$ cat src/rtl/frame_scheduler.sv
// Round-robin framed-burst scheduler: shares one serial byte link between three
// input buffers, emitting header, BURST payload bytes and an XOR checksum per grant.
module frame_scheduler #(
  parameter int unsigned BURST     = 8,
  parameter logic [7:0]  IDLE_BYTE = 8'hBC,
  parameter logic [3:0]  SYNC      = 4'hA
) (
  input  logic        clk,
  input  logic        arst,
  input  logic [2:0]  input_ready,
  input  logic [2:0]  ch_enable,
  input  logic [23:0] ch_data,
  output logic [2:0]  read_req,
  output logic [7:0]  out_data,
  output logic        out_valid,
  output logic        busy,
  output logic [1:0]  cur_ch
);

  typedef enum logic [1:0] {
    IDLE = 2'd0,
    HDR  = 2'd1,
    PAY  = 2'd2,
    CHK  = 2'd3
  } state_t;

  localparam logic [7:0] LAST_CNT = 8'(BURST - 32'd1);

  state_t     state_r, state_s;
  logic [7:0] cnt_r, cnt_s;
  logic [7:0] acc_r, acc_s;
  logic [1:0] last_r, last_s;
  logic [2:0] pick_s;
  logic [7:0] byte_s;
  logic [7:0] header_s;

  // Returns {found, channel}: first eligible channel after 'last', wrapping mod 3.
  function automatic logic [2:0] rr_pick(input logic [2:0] elig, input logic [1:0] last);
    logic [2:0] pick;
    logic [1:0] c;
    pick = 3'b000;
    c    = last;
    for (int k = 0; k < 3; k++) begin
      c = (c == 2'd2) ? 2'd0 : c + 2'd1;
      if (!pick[2] && elig[c]) begin
        pick = {1'b1, c};
      end else begin
        pick = pick;
      end
    end
    return pick;
  endfunction

  function automatic logic [7:0] csum_step(input logic [7:0] acc, input logic [7:0] b);
    return acc ^ b;
  endfunction

  function automatic logic [2:0] onehot3(input logic [1:0] ch);
    return 3'b001 << ch;
  endfunction

  assign header_s = {SYNC, 2'b00, last_r};
  assign busy     = (state_r != IDLE);
  assign cur_ch   = last_r;

  // Select the granted channel's byte lane.
  always_comb begin
    byte_s = 8'h00;
    case (last_r)
      2'd0:    byte_s = ch_data[7:0];
      2'd1:    byte_s = ch_data[15:8];
      default: byte_s = ch_data[23:16];
    endcase
  end

  // Next-state, counters, checksum and read strobe decode.
  always_comb begin
    state_s  = state_r;
    cnt_s    = cnt_r;
    acc_s    = acc_r;
    last_s   = last_r;
    read_req = 3'b000;
    pick_s   = rr_pick(input_ready & ch_enable, last_r);
    case (state_r)
      IDLE, CHK: begin
        if (pick_s[2]) begin
          state_s = HDR;
          last_s  = pick_s[1:0];
        end else begin
          state_s = IDLE;
        end
      end
      HDR: begin
        read_req = onehot3(last_r);
        acc_s    = header_s;
        cnt_s    = 8'd0;
        state_s  = PAY;
      end
      PAY: begin
        acc_s = csum_step(acc_r, byte_s);
        cnt_s = cnt_r + 8'd1;
        // The final payload byte was already requested in the previous cycle.
        if (cnt_r < LAST_CNT) begin
          read_req = onehot3(last_r);
          state_s  = PAY;
        end else begin
          state_s  = CHK;
        end
      end
      default: begin
        state_s = IDLE;
      end
    endcase
  end

  // State, counters and registered link output.
  always_ff @(posedge clk) begin
    if (arst) begin
      state_r   <= IDLE;
      cnt_r     <= 8'd0;
      acc_r     <= 8'd0;
      last_r    <= 2'd2;
      out_data  <= IDLE_BYTE;
      out_valid <= 1'b0;
    end else begin
      state_r <= state_s;
      cnt_r   <= cnt_s;
      acc_r   <= acc_s;
      last_r  <= last_s;
      case (state_r)
        IDLE: begin
          out_data  <= IDLE_BYTE;
          out_valid <= 1'b0;
        end
        HDR: begin
          out_data  <= header_s;
          out_valid <= 1'b1;
        end
        PAY: begin
          out_data  <= byte_s;
          out_valid <= 1'b1;
        end
        CHK: begin
          out_data  <= acc_r;
          out_valid <= 1'b1;
        end
        default: begin
          out_data  <= IDLE_BYTE;
          out_valid <= 1'b0;
        end
      endcase
    end
  end

endmodule

$ cat config.mk
export PLATFORM = ihp-sg13g2
export DESIGN_NAME = frame_scheduler
export DESIGN_NICKNAME = d
export VERILOG_FILES = /design/src/rtl/frame_scheduler.sv
export SDC_FILE = /design/constraint.sdc
export NUM_CORES = 1
export LEC_CHECK = 0
export BUFFER_PORTS_ARGS = -buffer_cell sg13g2_buf_2
export CORE_MARGIN = 20
export CORE_UTILIZATION = 49
export CTS_CLUSTER_DIAMETER = 30
export DETAILED_ROUTE_END_ITERATION = 8
export PLACE_DENSITY = 0.83
export SYNTH_ARGS = -nofsm -noshare
export SYNTH_HDL_FRONTEND = slang
export SYNTH_SLANG_ARGS = --single-unit
$ cat constraint.sdc
create_clock -name clk -period 0.8 [get_ports clk]
set_input_delay 0.16 -clock clk [delete_from_list [all_inputs] [get_ports clk]]
set_output_delay 0.16 -clock clk [all_outputs]
set_load 0.01 [all_outputs]
==> flow_summary.yaml, run 1 <==
sta:
  hold_viol_final: 0
  clock_skew_ps: 5.69
  maxSlewViolCount: 0
  min_period_over_period_pct: 148
  worst_pin_slew_ps: 175
  max_slew_margin_pct: 93.0
  period_minus_slack_ps: 1180
  fmax_mhz: 845
  fin_tns_setup_ps: -6090
  rsz0062_at_grt: "yes"
  finalSetupViolCount: 33
  worst_slack_ps: -383
  fanout_violations: 0
yosys:
  yosys.area_share.simple_pct: 29.4
  synth_xor_area_share_pct: 0
  synth_top_area_cell: "dfrbpq_1"
  synthCells: 216
  synth.top_cell.area_share_pct: 43.1
  syn_area_per_cell_um2: 15.2
  synth_compound_area_share_pct: 11.7
  ys_seq_area_share_pct: 43.1
  syn_area_um2: 3290
  synth-seq-cells: 29
  synthMuxAreaShare_pct: 8.26
  yosysWarnings: 1
  synth_comb_area_leader: "simple AND/OR/NAND/NOR gates"
  synthTopCellsByArea: "dfrbpq_1 43%, mux2_1 8.3%, nand2b_1 4.1%"
  ys_types: 30
grt:
  grt_pass1_vias: 1900
  grt_start_max_net_pins: 9
  grt_remaining_overflow: 0
  grt_pass1_wl_um: 12400
  antenna_found_initial: 0
  grt_usage_pct: 7.88
drt:
  antenna_left: 0
  drtIter0Drc: 190
  post_drt_wl_per_cell_um: 25.8
  routed_wl_um: 9400
  drc: 0
  drt_pass1_iterations: 4
  via_per_inst: 5.81
  num_vias: 2119
clocking:
  clk_latency_ps: 230
  cts.clk_slew.worst_paths_ps: 40
  clock_tree.root_cell: "buf_4"
  cts_buffer_depth: 2
  cts_made_buffers: 9
  cts.htree.levels: 3
  cts_hold_buf: 0
  tritoncts: "built"
  cts_sinks: 29
die:
  rows: 20
  coreArea_um2: 6170
  taps: 0
  ios: 47
  die_x_um: 122
  die_area_um2: 14900
  start_util_pct: 53.4
  die_h_um: 122
placed_design:
  gp_congestion: 0.497
  io_buffers: 46
  place_inst: 322
  dp_hpwl_um: 5730
layout:
  layout_commonest_cell: "buf_2"
  nNetsFinal: 392
  layout_common_cells: "57 x buf_2, 40 x buf_1, 29 x tiehi, 24 x buf_8, 22 x dfrbpq_1"
  diodes: 0
  area_growth_pct: 57.6
  layout.cells.non_filler: 365
  drive_gt1_share_pct: 37.3
hold_path:
  hp-class: "input port to register"
worst_setup_path:
  cp_max_fo: 3
  arrival_ps: 1020
  required_ps: 640
  path_class: "register to output port"
  cp-start-kind: "register"
  cp-end-kind: "output port"
pwr:
  power_density_nw_per_um2: 788
  ir_drop_mv: 11.1
  p_leak_uw: 0.114
run_status:
  status: "complete, but fails checks"
  violations: "negative setup slack"
flow_run:
  cap_viol_max_count: 0
==> stage by stage <==
| stage | hold slack, ps | area [um^2] | util [%] | worst slack [ps] | power, uW |
|---|---|---|---|---|---|
| after global routing | 148 | 5190 | 84.1 | -433 | 4260 |
| final | 167 | 5190 | 84.1 | -383 | 4090 |
| after detailed placement | 301 | 4130 | 66.9 | -178 | 2770 |
| after floorplan | 281 | 3560 | - | -105 | 2580 |
| after global placement | 297 | 4130 | 66.9 | -132 | 2750 |
| after CTS | 161 | 4770 | 77.4 | -379 | 3830 |
==> critical path, cell delays in order (launching register included) <==
cell and delay [ps]:
dfrbpq_1 180, or4_1 230, nor3_2 110, a21oi_2 100
nor3_2 80, buf_2 100
==> cell families after synthesis <==
kind of cell           Yosys count
multiplexers                    15
other                            1
AO/OA/AOI/OAI                   38
AND/OR/NAND/NOR                107
flip-flops                      29
buffers and inverters           26
==> final timing paths <==
path / slack (ps) / startpoint / end / cells past startpoint
setup / recovery: -380 / cnt_r[6] / read_req[2] / 5
hold / removal: 170 / arst / out_valid / 2
setup reg to reg: -270 / cur_ch[0] / acc_r[1] / 6
hold reg to reg: 350 / acc_r[1] / acc_r[1] / 1
==> layer usage <==
metal	track usage [%]	vias up	part of all wire [%]	wire, um
Metal5	0	-	0	0
Metal4	0.0651	0	9.4	879
Metal3	10.4	130	37	3450
Metal2	22.6	950	54	5060
Metal1	-	1039	-	-
==> flip-flops by register name, indices dropped and copies added (netlist names) <==
signal     count
cnt_r          8
cur_ch         2
out_data       8
acc_r          8
out_valid      1
state_r        2
==> synthesized netlist by cell type <==
library cell	instances
nor3_1	12
or4_1	3
buf_2	7
nand3b_1	5
nand2b_1	15
and2_1	7
nor2_1	17
inv_1	9
a21oi_1	14
o21ai_1	13
tiehi	1
nor4_1	1
buf_4	1
inv_2	1
or2_1	3
nor2b_2	2
a21o_1	3
nand4_1	2
buf_1	5
dfrbpq_1	29
buf_8	3
nand2_1	17
nor2_2	1
nor2b_1	6
and4_1	1
and3_1	1
a22oi_1	4
mux2_1	15
a221oi_1	4
nand3_1	14
==> timing repair <==
item,4_1_cts,5_1_grt
endpoints found under the setup margin,34,35
gates cloned,0,0
gates resized for setup,60,47
pin swaps,32,25
hold endpoints to repair,0,0
setup buffers,20,13
==> power by group <==
group	switching, uW	internal (uW)
logic	473	631
registers	57.9	2070
clock network	380	478
total	911	3180
==> cell type report <==
class | instances | area [um^2]
Clock buffer | 13 | 160
Clock inverter | 3 | 16.3
Fill cell | 217 | 978
Inverter | 10 | 59.9
Tie cell | 29 | 210
Sequential cell | 29 | 1430
Timing Repair Buffer | 121 | 1530
Multi-Input combinational cell | 160 | 1790
Note: power is estimated with default switching activity, not from simulation.
==> run 2: changes to the inputs <==
RECOVER_POWER = 50   (was not set)
==> flow_summary.yaml, run 2 (synthesis gave the netlist of run 1 again) <==
sta:
  worst_pin_slew_ps: 177
  clock_skew_ps: 5.41
  worst_slack_ps: -383
  max_slew_margin_pct: 93.0
  hold_viol_final: 0
  min_period_over_period_pct: 148
  fanout_violations: 0
  period_minus_slack_ps: 1180
  finalSetupViolCount: 33
  fmax_mhz: 845
  fin_tns_setup_ps: -6120
  maxSlewViolCount: 0
  rsz0062_at_grt: "yes"
worst_setup_path:
  required_ps: 640
  critPathSlowestCell: "or4_1"
  path_common_cell: "nor3_2"
  cp.depth: 5
  path_buf_inv: 1
  cp-end-kind: "output port"
  cp_max_fo: 3
  cp-start-kind: "register"
  cpPeakStageDelay_ps: 230
  crit_chain: "or4_1 -> nor3_2 -> a21oi_2 -> nor3_2 -> buf_2"
  rr_worst_depth: 6
  arrival_ps: 1020
  path_class: "register to output port"
  critPathTopFamily: "simple AND/OR/NAND/NOR gates"
die:
  start_util_pct: 53.4
  ios: 47
  die_h_um: 122
  rows: 20
  die_x_um: 122
  die_area_um2: 14900
  taps: 0
  coreArea_um2: 6170
layout:
  layout.cells.non_filler: 365
  area_growth_pct: 57.4
  layout_commonest_cell: "buf_2"
  nNetsFinal: 392
  largestRegisters: "acc_r x8, cnt_r x8, out_data x8"
  drive_gt1_share_pct: 35.9
  diodes: 0
  fillers: 220
  layout_common_cells: "52 x buf_2, 45 x buf_1, 29 x tiehi, 24 x buf_8, 22 x dfrbpq_1"
drt:
  antenna_left: 0
  post_drt_wl_per_cell_um: 25.8
  drt_pass1_iterations: 4
  routed_wl_um: 9420
  via_per_inst: 5.91
  drc: 0
  drtIter0Drc: 158
  num_vias: 2157
clocking:
  cts_made_buffers: 9
  clk_latency_ps: 220
  cts.clk_slew.worst_paths_ps: 40
  cts_hold_buf: 0
  tritoncts: "built"
  cts_buffer_depth: 2
  cts.htree.levels: 3
  cts_sinks: 29
  clock_tree.root_cell: "buf_4"
pwr:
  design_power_total_uw: 4090
  power_density_nw_per_um2: 790
  seqPwrFrac_pct: 52.0
  netSwitchingFraction_pct: 22.4
  p_sw_uw: 915
  p_leak_uw: 0.114
  p_clk_share_pct: 21.0
  combPwrFrac_pct: 27.0
  p_int_uw: 3180
  ir_drop_mv: 12.9
placed_design:
  io_buffers: 46
  gp_congestion: 0.497
  dp_hpwl_um: 5730
  pre_cts_slack_ps: -178
  place_inst: 322
hold_path:
  whs_path_depth: 2
  hp-class: "input port to register"
grt:
  grt_pass1_wl_um: 12400
  grt_pass1_vias: 1900
  grt_remaining_overflow: 0
  antenna_found_initial: 0
  grt_usage_pct: 7.88
  grt_start_max_net_pins: 9
flow_run:
  cap_viol_max_count: 0
run_status:
  status: "complete, but fails checks"
  violations: "negative setup slack"
run 2: cell count changes in the layout (fill, tap and decap cells not counted):
cell	before	now
buf_1	40	45
buf_2	57	52
run 2: timing repair:
item,in CTS,in global routing
setup buffers,20,13
pin swaps,32,25
setup endpoints to repair,34,35
resized for setup,60,47
run 2: cell type report:
class / instances / area, um^2 / share of cell area (%)
tie: 29 / 210 / 4.06
inverter: 10 / 59.9 / 1.16
clock inverter: 3 / 16.3 / 0.315
clock buffer: 13 / 160 / 3.08
multi-input combinational: 160 / 1790 / 34.5
timing repair buffer: 121 / 1520 / 29.3
sequential: 29 / 1430 / 27.7
run 2: path summary, 6_finish.rpt:
path	startpoint	slack, ps	endpoint
worst max-delay path	cnt_r[6]	-380	read_req[2]
worst min-delay path	arst	160	out_valid
worst max register to register	cur_ch[0]	-270	acc_r[1]
worst min register to register	acc_r[1]	350	acc_r[1]
run 2: power by group through the flow:
stage	Combinational (uW)	Sequential [uW]	Clock, uW
after floorplan	457	2120	0
after global placement	614	2130	0
after detailed placement	630	2140	0
after CTS	836	2120	870
after global routing	1170	2140	951
final	1100	2130	860
run 2: stage by stage:
stage	instance area, um^2	hold WS [ps]	util (%)
finish	5180	160	84.0
CTS	4770	161	77.4
floorplan	3560	281	-
global route	5180	148	84.0
detailed placement	4130	301	66.9
global placement	4130	297	66.9
run 2: layer usage:
layer | wire (um) | vias to the layer above | track usage, %
Metal1 | - | 1040 | -
Metal4 | 858 | 0 | 0.0651
Metal3 | 3500 | 144 | 10.4
Metal2 | 5060 | 973 | 22.6
Metal5 | 0 | - | 0
==> run 3: changes to the inputs <==
CORE_ASPECT_RATIO = 1.1   (was not set)
CTS_CLUSTER_SIZE = 8   (was not set)
==> flow_summary.yaml, run 3 (synthesis gave the netlist of run 1 again) <==
run_status:
  status: "complete, but fails checks"
  violations: "negative setup slack"
worst_setup_path:
  path_common_cell: "nor3_2"
  path_class: "register to output port"
  cp-start-kind: "register"
  critPathSlowestCell: "or4_1"
  required_ps: 640
  path_buf_inv: 1
  reg2reg_slack_ps: -250
  cp_max_fo: 3
  arrival_ps: 1060
  cpPeakStageDelay_ps: 230
  cp-end-kind: "output port"
  crit_chain: "or4_1 -> nor3_2 -> a21oi_2 -> nor3_2 -> buf_2"
  critPathTopFamily: "simple AND/OR/NAND/NOR gates"
die:
  die_x_um: 118
  die_h_um: 126
  ios: 47
  coreArea_um2: 6470
  taps: 0
  rows: 22
  start_util_pct: 50.9
  die_area_um2: 14900
drt:
  drt_pass1_iterations: 4
  routed_wl_um: 8940
  via_per_inst: 5.69
  post_drt_wl_per_cell_um: 24.7
  drc: 0
  drtIter0Drc: 141
  antenna_left: 0
  num_vias: 2059
clocking:
  cts_hold_buf: 0
  cts.clk_slew.worst_paths_ps: 40
  cts_buffer_depth: 2
  clk_latency_ps: 230
  tritoncts: "built"
  clock_tree.root_cell: "buf_4"
  cts.htree.levels: 3
  cts_made_buffers: 9
  cts_sinks: 29
grt:
  grt_pass1_vias: 1965
  grt_pass1_wl_um: 12500
  antenna_found_initial: 0
  grt_usage_pct: 7.80
  grt_remaining_overflow: 0
  grt_start_max_net_pins: 9
sta:
  min_period_over_period_pct: 153
  fanout_violations: 0
  maxSlewViolCount: 0
  worst_pin_slew_ps: 186
  hold_viol_final: 0
  rsz0062_at_grt: "yes"
  worst_slack_ps: -423
  fin_tns_setup_ps: -5490
  fmax_mhz: 818
  clock_skew_ps: 8.60
  finalSetupViolCount: 33
  max_slew_margin_pct: 92.6
  period_minus_slack_ps: 1220
placed_design:
  dpl-instance-area_um2: 4220
  gp_congestion: 0.569
  io_buffers: 46
  dp_hpwl_um: 5670
  pre_cts_slack_ps: -168
pwr:
  seqPwrFrac_pct: 52.8
  netSwitchingFraction_pct: 22.2
  p_leak_uw: 0.130
  ir_drop_mv: 25.5
  power_density_nw_per_um2: 794
  p_int_uw: 3120
  p_sw_uw: 893
  combPwrFrac_pct: 25.6
  p_clk_share_pct: 21.6
layout:
  diodes: 0
  stdcell_area_um2: 5060
  layout_common_cells: "55 x buf_2, 44 x buf_1, 29 x tiehi, 22 x dfrbpq_1, 17 x buf_8"
  largestRegisters: "acc_r x8, cnt_r x8, out_data x8"
  layout_commonest_cell: "buf_2"
  finish.utilization_pct: 78.2
  drive_gt1_share_pct: 35.6
  nNetsFinal: 389
  area_growth_pct: 53.6
flow_run:
  cap_viol_max_count: 0
hold_path:
  hp-class: "input port to register"
run 3: cell count changes in the layout (fill, tap and decap cells not counted), sizes merged:
cell and change:
buf -3
run 3: final cells by class:
class	instances	area, um^2
flip-flops and latches	29	1430
tie cells	29	210
fillers	279	1410
inverters	10	58.1
multi-input cells	160	1780
clock buffers	13	160
repair buffers	118	1400
clock inverters	3	16.3
run 3: what timing repair did:
action,CTS,global route
gates resized for setup,49,44
setup buffers,10,14
pin swaps,20,21
endpoints found under the setup margin,33,35
run 3: worst register-to-register path, stage delays in order, from the launching register on:
cell	delay, ps
dfrbpq_2	210
buf_8	80
buf_8	80
mux2_1	160
o21ai_1	170
o21ai_1	120
a21oi_1	110
run 3: metrics by stage:
step / hold slack, ps / cells / power, uW
after detailed placement: 305 / 329 / 2810
after CTS: 107 / 355 / 3850
after floorplan: 281 / 244 / 2580
after global routing: 103 / 362 / 4170
after global placement: 300 / 329 / 2790
final: 121 / 362 / 4020
run 3: final timing paths:
check,startpoint,endpoint,cells past startpoint
worst max-delay path,cnt_r[3],read_req[1],5
worst min-delay path,arst,out_valid,2
worst max register to register,cur_ch[0],acc_r[6],6
worst min register to register,acc_r[1],acc_r[1],1
run 3: layer usage:
layer / routed length (um) / share of wire, % / global-route usage (%) / up-vias
Metal5: 0 / 0 / 0 / -
Metal4: 634 / 7.1 / 0.389 / 0
Metal3: 3450 / 39 / 11.3 / 103
Metal2: 4850 / 54 / 20.8 / 931
Metal1: - / - / - / 1025
run 3: power by group through the flow:
stage / clock (uW) / combinational (uW) / sequential [uW]
2_1_floorplan: 0 / 457 / 2120
3_3_place_gp: 0 / 667 / 2130
3_5_place_dp: 0 / 682 / 2130
4_1_cts: 866 / 869 / 2120
5_1_grt: 945 / 1100 / 2130
6_report: 867 / 1030 / 2120
